--- config.mk ---
export PLATFORM = ihp-sg13g2
export DESIGN_NAME = dbg_reg_viewer
export DESIGN_NICKNAME = d
export VERILOG_FILES = /design/src/rtl/dbg_view_pkg.sv /design/src/rtl/btn_debounce.sv /design/src/rtl/dbg_reg_viewer.sv
export SDC_FILE = /design/constraint.sdc
export NUM_CORES = 1
export LEC_CHECK = 0
export BUFFER_PORTS_ARGS = -buffer_cell sg13g2_buf_2
export CAP_MARGIN = 20
export CORE_ASPECT_RATIO = 1.25
export CORE_MARGIN = 18
export CORE_UTILIZATION = 45
export CTS_BUF_LIST = sg13g2_buf_2
export CTS_CLUSTER_SIZE = 8
export DETAILED_ROUTE_END_ITERATION = 8
export HOLD_SLACK_MARGIN = 0.03
export PLACE_DENSITY = 0.69
export SETUP_SLACK_MARGIN = 0.1
export SLEW_MARGIN = 20
export SYNTH_ARGS = -nofsm -noshare
export SYNTH_HDL_FRONTEND = slang
export SYNTH_SLANG_ARGS = --single-unit
--- constraint.sdc ---
create_clock -name clk -period 1.6 [get_ports clk]
set_input_delay 0.32 -clock clk [delete_from_list [all_inputs] [get_ports clk]]
set_output_delay 0.32 -clock clk [all_outputs]
set_load 0.02 [all_outputs]
--- src/rtl/dbg_view_pkg.sv ---
// Shared types and constants for the debug register viewer.
//   viewer_state_t : capture FSM encoding (IDLE / WAIT / LATCH)
//   viewer_dbg_t   : debug snapshot of the FSM and its qualifying inputs
//   DBG_WORD_W     : width of the register file debug read port
//   cnt_w()        : counter width for a modulus, never below 1 bit
package dbg_view_pkg;

  localparam int DBG_WORD_W = 32;

  typedef enum logic [1:0] {
    IDLE  = 2'd0,
    WAIT  = 2'd1,
    LATCH = 2'd2
  } viewer_state_t;

  typedef struct packed {
    viewer_state_t state;
    logic          req;
    logic          frz;
    logic [2:0]    btn_level; // {next, prev, half} debounced levels
  } viewer_dbg_t;

  function automatic int cnt_w(input int n);
    return (n > 1) ? $clog2(n) : 1;
  endfunction

endpackage

--- src/rtl/btn_debounce.sv ---
// Push-button conditioner: 2-flop synchronizer followed by a stability
// counter. The stable level flips only after the synchronized input has
// differed from it for STABLE_TICKS consecutive cycles.
//   clk, rst_n : clock, asynchronous active-low reset
//   raw        : raw button input (asynchronous to clk)
//   level      : debounced level
//   press      : one-cycle pulse on a debounced 0->1 transition
module btn_debounce
  import dbg_view_pkg::*;
#(
  parameter int STABLE_TICKS = 1_000_000
) (
  input  logic clk,
  input  logic rst_n,
  input  logic raw,
  output logic level,
  output logic press
);

  localparam int                CNT_W   = cnt_w(STABLE_TICKS);
  localparam logic [CNT_W-1:0]  CNT_MAX = CNT_W'(STABLE_TICKS - 1);

  logic             r_sync0;
  logic             r_sync1;
  logic             r_stable;
  logic [CNT_W-1:0] r_cnt;
  logic             w_done;

  // The counter has run out while the input still disagrees: flip now.
  assign w_done = (r_sync1 != r_stable) && (r_cnt == CNT_MAX);

  always_ff @(posedge clk or negedge rst_n) begin
    if (!rst_n) begin
      r_sync0  <= 1'b0;
      r_sync1  <= 1'b0;
      r_stable <= 1'b0;
      r_cnt    <= '0;
    end else begin
      r_sync0 <= raw;
      r_sync1 <= r_sync0;
      if (r_sync1 == r_stable) begin
        r_cnt <= '0;
      end else if (w_done) begin
        r_stable <= ~r_stable;
        r_cnt    <= '0;
      end else begin
        r_cnt <= r_cnt + CNT_W'(1);
      end
    end
  end

  assign level = r_stable;
  // Pulse coincides with the cycle in which the stable level rises.
  assign press = w_done & ~r_stable;

endmodule

--- src/rtl/dbg_reg_viewer.sv ---
// Debug register viewer for the seven-segment display.
// Buttons step through registers and toggle the displayed half; the
// selected register is re-read periodically over the register file debug
// port and on every index change. A freeze switch holds the shown value.
//   clk, rst_n   : clock, asynchronous active-low reset
//   btn_next     : raw button, index + 1 (wraps)
//   btn_prev     : raw button, index - 1 (wraps)
//   btn_half     : raw button, toggle upper/lower half
//   sw_freeze    : raw switch, 1 holds the displayed value
//   dbg_rd_addr  : register file debug read address (= sel_idx)
//   dbg_rd_data  : debug read data, valid one cycle after the address
//   REG_dbg      : selected 16-bit half of the captured word
//   sel_idx      : selected register index
//   half_sel     : 1 when the upper half is shown
//   dbg_status   : FSM state, pending request, freeze and button levels
//
// Capture handshake: dbg_rd_addr is held while the FSM is in WAIT, which
// gives the register file its one cycle of latency; the word is sampled on
// the WAIT->LATCH edge, so LATCH is the first cycle showing new data.
module dbg_reg_viewer
  import dbg_view_pkg::*;
#(
  parameter int TICKS_PER_MILLI = 100_000,
  parameter int DEBOUNCE_MS     = 10,
  parameter int REFRESH_MS      = 50,
  parameter int NUM_REGS        = 32
) (
  input  logic                        clk,
  input  logic                        rst_n,
  input  logic                        btn_next,
  input  logic                        btn_prev,
  input  logic                        btn_half,
  input  logic                        sw_freeze,
  output logic [$clog2(NUM_REGS)-1:0] dbg_rd_addr,
  input  logic [DBG_WORD_W-1:0]       dbg_rd_data,
  output logic [15:0]                 REG_dbg,
  output logic [$clog2(NUM_REGS)-1:0] sel_idx,
  output logic                        half_sel,
  output viewer_dbg_t                 dbg_status
);

  localparam int IDX_W        = $clog2(NUM_REGS);
  localparam int STABLE_TICKS = DEBOUNCE_MS * TICKS_PER_MILLI;
  localparam int MS_W         = cnt_w(TICKS_PER_MILLI);
  localparam int REF_W        = cnt_w(REFRESH_MS);
  localparam logic [MS_W-1:0]  MS_MAX  = MS_W'(TICKS_PER_MILLI - 1);
  localparam logic [REF_W-1:0] REF_MAX = REF_W'(REFRESH_MS - 1);

  // Button conditioning
  logic w_next_press, w_prev_press, w_half_press;
  logic w_next_level, w_prev_level, w_half_level;

  btn_debounce #(.STABLE_TICKS(STABLE_TICKS)) u_db_next (
    .clk(clk), .rst_n(rst_n), .raw(btn_next),
    .level(w_next_level), .press(w_next_press)
  );
  btn_debounce #(.STABLE_TICKS(STABLE_TICKS)) u_db_prev (
    .clk(clk), .rst_n(rst_n), .raw(btn_prev),
    .level(w_prev_level), .press(w_prev_press)
  );
  btn_debounce #(.STABLE_TICKS(STABLE_TICKS)) u_db_half (
    .clk(clk), .rst_n(rst_n), .raw(btn_half),
    .level(w_half_level), .press(w_half_press)
  );

  // Freeze switch: synchronized only; r_frz_d detects the release edge.
  logic r_frz_s0, r_frz_s1, r_frz_d;
  logic w_frz, w_frz_fall;

  always_ff @(posedge clk or negedge rst_n) begin
    if (!rst_n) begin
      r_frz_s0 <= 1'b0;
      r_frz_s1 <= 1'b0;
      r_frz_d  <= 1'b0;
    end else begin
      r_frz_s0 <= sw_freeze;
      r_frz_s1 <= r_frz_s0;
      r_frz_d  <= r_frz_s1;
    end
  end

  assign w_frz      = r_frz_s1;
  assign w_frz_fall = r_frz_d & ~r_frz_s1;

  // Refresh timer: ms prescaler feeding a refresh-period counter.
  logic [MS_W-1:0]  r_ms_cnt;
  logic [REF_W-1:0] r_ref_cnt;
  logic             w_ms_wrap, w_ref_wrap, w_tick;

  assign w_ms_wrap  = (r_ms_cnt == MS_MAX);
  assign w_ref_wrap = (r_ref_cnt == REF_MAX);
  assign w_tick     = w_ms_wrap & w_ref_wrap;

  always_ff @(posedge clk or negedge rst_n) begin
    if (!rst_n) begin
      r_ms_cnt  <= '0;
      r_ref_cnt <= '0;
    end else if (w_ms_wrap) begin
      r_ms_cnt  <= '0;
      r_ref_cnt <= w_ref_wrap ? '0 : r_ref_cnt + REF_W'(1);
    end else begin
      r_ms_cnt <= r_ms_cnt + MS_W'(1);
    end
  end

  // Index and half select. NUM_REGS is a power of two, so the natural
  // IDX_W-bit overflow gives the required wrap in both directions.
  logic [IDX_W-1:0] r_sel_idx;
  logic             r_half_sel;
  logic             w_step_up, w_step_dn, w_idx_chg;

  assign w_step_up = w_next_press & ~w_prev_press;
  assign w_step_dn = w_prev_press & ~w_next_press;
  assign w_idx_chg = w_step_up | w_step_dn;

  always_ff @(posedge clk or negedge rst_n) begin
    if (!rst_n) begin
      r_sel_idx  <= '0;
      r_half_sel <= 1'b0;
    end else begin
      if (w_step_up)      r_sel_idx <= r_sel_idx + IDX_W'(1);
      else if (w_step_dn) r_sel_idx <= r_sel_idx - IDX_W'(1);
      if (w_half_press)   r_half_sel <= ~r_half_sel;
    end
  end

  // Capture FSM
  viewer_state_t r_state, w_state_nxt;
  logic          r_req;
  logic          w_req_set, w_enter_wait, w_capture;
  logic [DBG_WORD_W-1:0] r_word_q;

  // Freeze masks index/tick requests; releasing freeze always requests.
  assign w_req_set = ((w_idx_chg | w_tick) & ~w_frz) | w_frz_fall;

  always_ff @(posedge clk or negedge rst_n) begin
    if (!rst_n) r_state <= IDLE;
    else        r_state <= w_state_nxt;
  end

  always_comb begin
    w_state_nxt = r_state;
    case (r_state)
      IDLE:  if (r_req && !w_frz) w_state_nxt = WAIT;
      WAIT:  w_state_nxt = LATCH;
      // A request raised this very cycle also counts, so a press landing
      // in LATCH goes straight back to WAIT.
      LATCH: w_state_nxt = ((r_req || w_req_set) && !w_frz) ? WAIT : IDLE;
      default: w_state_nxt = IDLE;
    endcase
  end

  always_comb begin
    w_enter_wait = (r_state != WAIT) && (w_state_nxt == WAIT);
    w_capture    = (r_state == WAIT);
  end

  // A new request wins over the clear-on-entry, so an index change on the
  // edge that enters WAIT (whose address the port has not yet seen) still
  // leaves a follow-up read pending.
  always_ff @(posedge clk or negedge rst_n) begin
    if (!rst_n) begin
      r_req    <= 1'b1;
      r_word_q <= '0;
    end else begin
      r_req <= w_req_set | (r_req & ~w_enter_wait);
      if (w_capture) r_word_q <= dbg_rd_data;
    end
  end

  assign dbg_rd_addr = r_sel_idx;
  assign sel_idx     = r_sel_idx;
  assign half_sel    = r_half_sel;
  assign REG_dbg     = r_half_sel ? r_word_q[31:16] : r_word_q[15:0];

  always_comb begin
    dbg_status           = '0;
    dbg_status.state     = r_state;
    dbg_status.req       = r_req;
    dbg_status.frz       = w_frz;
    dbg_status.btn_level = {w_next_level, w_prev_level, w_half_level};
  end

endmodule

# After elaboration in Yosys (flattened, before gate mapping)
# Index checks and enable logic that the tools add are counted.
dict set report classes {
  n_addsub 7
  eq_ne 15
  n_mux 14
  bitwise 24
  reduce_logical 13
}
# operator n
set ops {}
lappend ops {{two-way mux 20 bit} 6}
lappend ops {{adder 20 x 1 -> 20 bit (second input constant)} 3}
lappend ops {{== test 20 bit (second input constant)} 3}
lappend ops {{adder 17 x 1 -> 17 bit (second input constant)} 1}
lappend ops {{== test 17 bit (second input constant)} 1}
lappend ops {{two-way mux 17 bit} 1}
lappend ops {{two-way mux 16 bit} 1}
lappend ops {{NOT 1 bit} 11}
lappend ops {{two-way mux 5 bit} 2}
lappend ops {{bitwise AND 1 bit} 9}
lappend ops {{adder 6 x 1 -> 6 bit (second input constant)} 1}
lappend ops {{== test 6 bit (second input constant)} 1}
lappend ops {{logical AND 1 bit} 6}
lappend ops {{two-way mux 6 bit} 1}
lappend ops {{one-hot mux 2 bit (3 select lines)} 1}
lappend ops {{AND reduction 2 bit} 3}
lappend ops {{adder 5 x 1 -> 5 bit (second input constant)} 1}
lappend ops {{subtractor 5 x 1 -> 5 bit (second input constant)} 1}
lappend ops {{== test 2 x 1 -> 1 bit (second input constant)} 2}
lappend ops {{OR 1 bit} 4}
lappend ops {{== test 1 bit} 3}
lappend ops {{!= test 1 bit} 3}
lappend ops {{== test 2 bit (second input constant)} 1}
lappend ops {{zero test 2 bit} 1}
lappend ops {{6 further kinds} 6}
dict set report word_totals {
  regBits 136
  in_bits 38
  out_inout_bits 34
  elab_cells 95
}

# Longest topological paths before layout
# Gate-level depths: netlist of the first run.
dict set report logic_depth {
  word_depth 18
  ltp_mapped 8
  ltp_nobuf 6
}

# Modules after synthesis
# From an unflattened synthesis of the first run, not the netlist that was laid out.
dict set report hier_totals {
  cells_unflattened 602
  hier_area_um2 11699.2
}
# module n_inst cells_each area_each_um2 seq_area_each_um2
set by_module_without_submodules {}
lappend by_module_without_submodules {btn_debounce 3 116 2052.1 1126.7}
lappend by_module_without_submodules {dbg_reg_viewer 1 254 5543.0 3282.2}

# Worst setup path before layout of the first run
# No wires, ideal clock.
dict set report synth_path {
  kind {flip-flop to flip-flop}
  startpoint {register r_ms_cnt[7]}
  endpoint {register r_ref_cnt[4]}
  arrival_ps 1221
  slack_ps 240
  stages_incl_launch_ff 6
  synth_period_minus_slack_ps 1360
  cell_sequence {dfrbpq_1 -> nand3_1 -> or4_1 -> nor4_2 -> nand4_1 -> a221oi_1}
}
dict set report synth_between {
  elab_chain_len 1
}
# item line_no
set synth_rtl {}
lappend synth_rtl {{from (decl)} dbg_reg_viewer.sv:86} ;# logic [MS_W-1:0] r_ms_cnt;
lappend synth_rtl {{from (signal assigned)} dbg_reg_viewer.sv:102} ;# r_ms_cnt <= r_ms_cnt + MS_W'(1);
lappend synth_rtl {{== test 17 bit} dbg_reg_viewer.sv:90} ;# assign w_ms_wrap = (r_ms_cnt == MS_MAX);
lappend synth_rtl {{to (signal assigned)} dbg_reg_viewer.sv:100} ;# r_ref_cnt <= w_ref_wrap ? '0 : r_ref_cnt + REF_W'(1);
lappend synth_rtl {{to (decl)} dbg_reg_viewer.sv:87} ;# logic [REF_W-1:0] r_ref_cnt;
# Every way passes these cells.
# A chain may end at the register's enable or synchronous reset.

# Worst setup path after layout of the first run
dict set report layout_path {
  startpoint {register r_half_sel, in the netlist half_sel}
  endpoint {output port REG_dbg[7]}
}
dict set report layout_between {
  elab_chain_len 1
}
# item line_no
set layout_rtl {}
lappend layout_rtl {{from (decl)} dbg_reg_viewer.sv:109} ;# logic r_half_sel;
lappend layout_rtl {{from (signal assigned)} dbg_reg_viewer.sv:123} ;# if (w_half_press) r_half_sel <= ~r_half_sel;
lappend layout_rtl {{two-way mux 16 bit} dbg_reg_viewer.sv:174} ;# assign REG_dbg = r_half_sel ? r_word_q[31:16] : r_word_q[15:0];
lappend layout_rtl {{to (decl)} dbg_reg_viewer.sv:36} ;# output logic [15:0] REG_dbg,
# Every way passes these cells.

==> impl_metrics.csv, run 1 <==
group,metric,value,unit
clock_network,cts_buffers,49,
route,detail-route-antenna-nets,0,
route,first_pass_iters,4,
final_layout,layout_common_cells,"dfrbpq_1 (135), buf_2 (127), nor2_1 (76)",
pwr,power_frac_clock,0.194,
clock_network,cts.path.max_buffers,3,
floorplanning,core_area,24500,um2
pwr,switchingPower,1.24,mW
pwr,power.density,572,nW/um2
timing,rsz0062_at_grt,"false",
status,status,"finished with violations",
floorplanning,die_w,177,um
critical_path,path_max_fanout,8,
critical_path,worstPathCellList,"buf_4 -> mux2_1 -> buf_2",
timing,timing.slew.headroom,0.859,
final_layout,fin_util,0.517,
placement,finalWeightedCongestion,0.552,
pwr,power_frac_comb,0.097,
placement,dp_cells,634,
pwr,power.total,7.27,mW
job,cap_viol_max_count,0,
floorplanning,dieArea,37700,um2
worst_hold_path,hp-class,"primary input to flop",
final_layout,fin_area,12700,um2
floorplanning,io_pins,72,
timing,hold_viol,0,
synth,yosysSeqAreaShare,0.592,
floorplanning,row_count,46,
pwr,p_leak,813,nW
placement,io_buffers,71,
critical_path,worstSetupPathType,"flop to output pin",
critical_path,cp_slowest_cell,"dfrbpq_2",
route,drtIter0Drc,185,
route,wl_metal3,7190,um
grt,overflow,0,
timing,hold_slack,103,ps
clock_network,cts_sinks,136,
timing,min_period,1390,ps
synth,ys.warnings.count,1,
synth,synth.area.top_cells,"dfrbpq_1 (59%), mux2_1 (8.2%), xnor2_1 (6.1%)",
placement,placed_area,12000,um2
placement,pre_cts_ws,194,ps
timing,tightest_slew,353,ps
final_layout,drive_above_1_share,0.196,
timing,period_share,0.869,
critical_path,cp.arrival,1070,ps
route,vias,4175,
synth,synth_fp_nets,588,
critical_path,endpoint_kind,"output pin",
timing,clock-skew-final,18.2,ps
pwr,pwr-share-seq,0.709,
synth,synth.avg_cell_area,20.4,um2
synth,syn_area,11200,um2
timing,finalSetupViolations,0,
synth,synth_top_area_frac,0.592,
floorplanning,initial_core_util,0.458,
critical_path,max_stage_delay,230,ps
route,drc,0,
final_layout,area_growth,12.9,%
timing,drv_fanout,1,
grt,grt_max_degree,17,
pwr,vdd_drop_max,5.44,mV
route,routedWlPerCell,24.1,um
synth,yosys_register_bits,136,
final_layout,layout.nets,735,
route,metal4_length,365,um
grt,grt_pass1_vias,4397,
synth,synthCells,550,
grt,gr-usage-all-layers,0.0618,
pwr,internal_power,6.03,mW
clock_network,clkLatencyLatePin,410,ps
final_layout,layout.cells.non_filler,703,
clock_network,cts.clk_slew.worst_paths,50,ps
grt,grt_pass1_wl,27200,um
status,violations,"fanout limit",
route,metal2_length,9370,um
pwr,switching_share,0.171,
timing,timing.final.ws_setup,210,ps
synth,yosysTopAreaCell,"dfrbpq_1",
timing,slew_viol_final,0,
final_layout,antenna_cells,0,
final_layout,final_common_cell,"dfrbpq_1",
grt,antenna_found_initial,0,
floorplanning,die_h,213,um
route,routed_via_density,5.94,
timing,fin_tns_setup,0,ps
critical_path,start_kind,"flop",
timing,fmax,720,MHz
clock_network,cts_max_level,5,
clock_network,clock-root-buffer,"buf_2",
placement,dp_hpwl,12700,um
critical_path,crit_required,1280,ps
floorplanning,tap_cells,0,
clock_network,cts_tree,"built",
route,wirelength,16900,um
synth,ys_types,29,
==> metal layers <==
metal,global-route usage,vias to the layer above,share of wire
Metal3,0.0935,71,0.42
Metal5,0,-,0
Metal1,-,2235,-
Metal2,0.161,1869,0.55
Metal4,0,0,0.022
==> state kept, by name, summed over array words and instances, names as in the netlist, 2 cells and up <==
name and flops:
r_word_q 32, u_db_half.r_cnt 20, u_db_next.r_cnt 20, u_db_prev.r_cnt 20, r_ms_cnt 17, r_ref_cnt 6, dbg_rd_addr 5, r_state 2
==> critical path: cells and delay by family, from the launching register on <==
family                 cells  cell delay (ps)
buffers and inverters      2              250
DFF                        1              230
muxes                      1              180
==> worst paths after layout <==
kind / to / slack [ps] / cells past startpoint / from
worst min register to register: u_db_prev.r_sync1$_DFF_PN0_ / 200 / 0 / u_db_prev.r_sync0$_DFF_PN0_
worst max register to register: u_db_next.r_cnt[12]$_DFF_PN0_ / 240 / 6 / u_db_next.r_cnt[1]$_DFF_PN0_
min in group asynchronous: u_db_next.r_cnt[5]$_DFF_PN0_ / 280 / 2 / rst_n
worst min-delay path: r_word_q[28]$_DFFE_PN0P_ / 100 / 2 / dbg_rd_data[28]
worst max-delay path: REG_dbg[7] / 210 / 3 / half_sel$_DFFE_PN0P_
max in group asynchronous: u_db_half.r_cnt[19]$_DFF_PN0_ / 950 / 3 / rst_n
==> kinds of logic after synthesis <==
family	share of synthesized area
muxes	0.0823
xor gates and xnor gates	0.110
and+or+nand+nor	0.174
buffers and inverters	0.0298
AOI/OAI and AO/OA	0.0119
DFF	0.592
==> power by group through the flow <==
stage	clock [mW]	sequential [mW]	combinational [mW]
CTS	1.44	5.15	0.711
floorplan	0	5.17	0.431
global route	1.61	5.17	0.759
finish	1.41	5.15	0.704
detailed placement	0	5.22	0.704
global placement	0	5.20	0.689
==> repair_timing <==
item                                    CTS  global route
setup buffers                             0             5
pin swaps                                 0             1
hold endpoints to repair                  4             3
hold buffers                              4             3
gates resized for setup                   2             7
endpoints found under the setup margin   15            27
==> layout make-up <==
| type | count | area [um2] |
|---|---|---|
| Fill cell | 1311 | 11800 |
| Sequential cell | 136 | 6660 |
| Multi-Input combinational cell | 364 | 4280 |
| Timing Repair Buffer | 130 | 1170 |
| Clock buffer | 49 | 445 |
| Inverter | 16 | 87.1 |
| Clock inverter | 8 | 43.5 |
==> synth_stat cells <==
cell and number:
or4_2 1, mux2_1 51, inv_1 16, or4_1 2, xor2_1 38, dfrbpq_1 136
nand3b_1 1, nor4_2 3, xnor2_1 47, nor2_1 76, nand4_1 14, nor2_2 1
nor4_1 8, a221oi_1 1, and2_1 12, a21oi_1 4, or2_1 4, buf_1 33
a22oi_1 4, nor3_1 9, and3_1 8, nand2b_1 8, a21o_1 1, and4_1 13
buf_2 1, nand3_1 19, nor2b_1 4, nand2_1 32, o21ai_1 3
No activity file was read; power rests on OpenSTA's default activity.
==> run 2, diff against run 1 <==
Settings changed: SETUP_SLACK_MARGIN 0.1 to 0.5, SLEW_MARGIN 20 to 5.
==> run 2 against run 1 <==
Effect of this change:
- the run still ends with fanout limit unresolved
- worst hold slack lost 6.7 ps
- critical path depth is the same
- core utilization grew 6.4 points
- global-route usage grew 0.56 points
- worst setup slack gained 45 ps
- clock skew grew 7.2 ps
- via count grew 12%
- cell area grew 12%
- sequential power is essentially flat
- critical path type unchanged
- largest cell class unchanged
- largest power group unchanged
==> impl_metrics.csv, run 2 (synthesized netlist as in run 1, its figures left out) <==
group,metric,value,unit
critical_path,cp_num_buf_inv,2,
final_layout,largest_register_ffs,32,
final_layout,antenna_cells,0,
clock_network,cts.path.max_buffers,3,
job,cap_viol_max_count,0,
critical_path,r2r-start,"u_db_prev.r_cnt[12]$_DFF_PN0_",
critical_path,start_kind,"flop",
floorplanning,initial_core_util,0.458,
pwr,switchingPower,1.30,mW
pwr,power_frac_clock,0.198,
grt,antenna_found_initial,0,
route,drc,0,
clock_network,cts_max_level,5,
clock_network,clkLatencyLatePin,430,ps
pwr,switching_share,0.176,
route,detail-route-antenna-nets,0,
critical_path,max_stage_delay,230,ps
critical_path,cpMostUsedCell,"buf_8",
critical_path,crit_required,1280,ps
grt,grt_pass1_wl,30100,um
critical_path,path_max_fanout,8,
floorplanning,die_h,213,um
pwr,power_frac_comb,0.107,
critical_path,cp_slowest_cell,"dfrbpq_2",
placement,finalWeightedCongestion,0.537,
route,wl_metal3,7520,um
worst_hold_path,hp-class,"primary input to flop",
final_layout,top_register,"r_word_q",
clock_network,clock-root-buffer,"buf_2",
clock_network,cts_sinks,136,
timing,hold_viol,0,
timing,clock-skew-final,25.4,ps
placement,io_buffers,71,
final_layout,fin_area,14300,um2
final_layout,layout_common_cells,"buf_2 (128), buf_1 (123), dfrbpq_1 (81)",
grt,grt_pass1_vias,4812,
floorplanning,die_w,177,um
grt,gr-usage-all-layers,0.0674,
final_layout,multi_input_area,4480,um2
critical_path,worstPathCellList,"buf_8 -> mux2_1 -> buf_8",
grt,overflow,0,
final_layout,filler_cell_count,1202,
route,vias,4689,
critical_path,cp-startpoint,"half_sel$_DFFE_PN0P_",
timing,fin_tns_setup,0,ps
timing,rsz0062_at_grt,"true",
floorplanning,tap_cells,0,
pwr,p_leak,751,nW
placement,placed_area,12000,um2
timing,timing.slew.headroom,0.862,
floorplanning,core_area,24500,um2
route,first_pass_iters,4,
clock_network,cts.clk_slew.worst_paths,50,ps
final_layout,area_growth,26.9,%
route,metal4_length,323,um
timing,slew_viol_final,0,
final_layout,final_common_cell,"buf_2",
route,drtIter0Drc,156,
timing,fmax,744,MHz
critical_path,cp.arrival,1020,ps
status,violations,"fanout limit",
route,routed_via_density,5.77,
status,status,"finished with violations",
placement,dp_hpwl,12500,um
timing,min_period,1340,ps
pwr,internal_power,6.11,mW
grt,grt_max_degree,17,
floorplanning,row_count,46,
final_layout,drive_above_1_share,0.340,
worst_hold_path,min_from,"dbg_rd_data[16]",
timing,tightest_slew,346,ps
route,routedWlPerCell,24.0,um
pwr,vdd_drop_max,6.21,mV
pwr,power.density,520,nW/um2
final_layout,layout.nets,843,
critical_path,endpoint_kind,"output pin",
critical_path,worstSetupPathType,"flop to output pin",
pwr,power.total,7.42,mW
floorplanning,dieArea,37700,um2
timing,finalSetupViolations,0,
final_layout,seq_area,6760,um2
floorplanning,io_pins,72,
timing,period_share,0.841,
clock_network,cts_tree,"built",
pwr,pwr-share-seq,0.695,
route,metal2_length,11700,um
critical_path,crit_family,"flip-flops",
route,wirelength,19500,um
timing,drv_fanout,1,
clock_network,cts_buffers,49,
## run 2: stage by stage
stage / util / std cells / hold slack [ps] / setup WS (ps)
2_1_floorplan: - / 550 / 184 / 291
3_3_place_gp: 0.490 / 630 / 186 / 303
3_5_place_dp: 0.490 / 630 / 184 / 254
4_1_cts: 0.549 / 771 / 73.5 / 229
5_1_grt: 0.582 / 812 / 31.3 / 144
6_report: 0.582 / 812 / 96.4 / 255
## run 2: final cells by class
| class | count | area share |
|---|---|---|
| flip-flops and latches | 136 | 0.474 |
| multi-input cells | 364 | 0.314 |
| repair buffers | 238 | 0.171 |
| clock buffers | 50 | 0.0318 |
| inverters | 16 | 0.00661 |
| clock inverters | 8 | 0.00305 |
## run 2: path summary, 6_finish.rpt
path,endpoint,slack (ps),cells after the start
worst min register to register,u_db_half.r_sync1$_DFF_PN0_,200,0
max in group asynchronous,r_word_q[0]$_DFFE_PN0P_,930,3
worst max-delay path,REG_dbg[5],260,3
worst min-delay path,r_word_q[16]$_DFFE_PN0P_,100,2
min in group asynchronous,r_word_q[11]$_DFFE_PN0P_,140,1
worst max register to register,u_db_prev.r_cnt[18]$_DFF_PN0_,350,8
## run 2: worst register-to-register path, stage by stage (launching register included)
cell and delay (ps):
dfrbpq_2 200, buf_1 80, and4_1 190, nand3_1 160
nor4_2 150, buf_2 130, nand2b_1 70, xor2_1 100
nor2_1 50
## run 2: power groups by stage
stage	logic (mW)	clock network [mW]	registers, mW
floorplan	0.431	0	5.18
global placement	0.685	0	5.21
finish	0.795	1.47	5.16
global route	0.848	1.66	5.17
CTS	0.747	1.47	5.15
detailed placement	0.705	0	5.22
## run 2: metal layers
metal | part of all wire | vias to the layer above | global-route usage
Metal1 | - | 2460 | -
Metal2 | 0.60 | 2160 | 0.181
Metal3 | 0.39 | 69 | 0.0968
Metal4 | 0.017 | 0 | 0.00154
Metal5 | 0 | - | 0
## run 2: repair_timing
| item | CTS | global route |
|---|---|---|
| endpoints found under the hold margin | 4 | 3 |
| setup buffers | 79 | 38 |
| endpoints found under the setup margin | 106 | 97 |
| gates resized for setup | 72 | 80 |
| hold buffers | 4 | 3 |
| pin swaps | 46 | 48 |
| gates cloned | 0 | 0 |
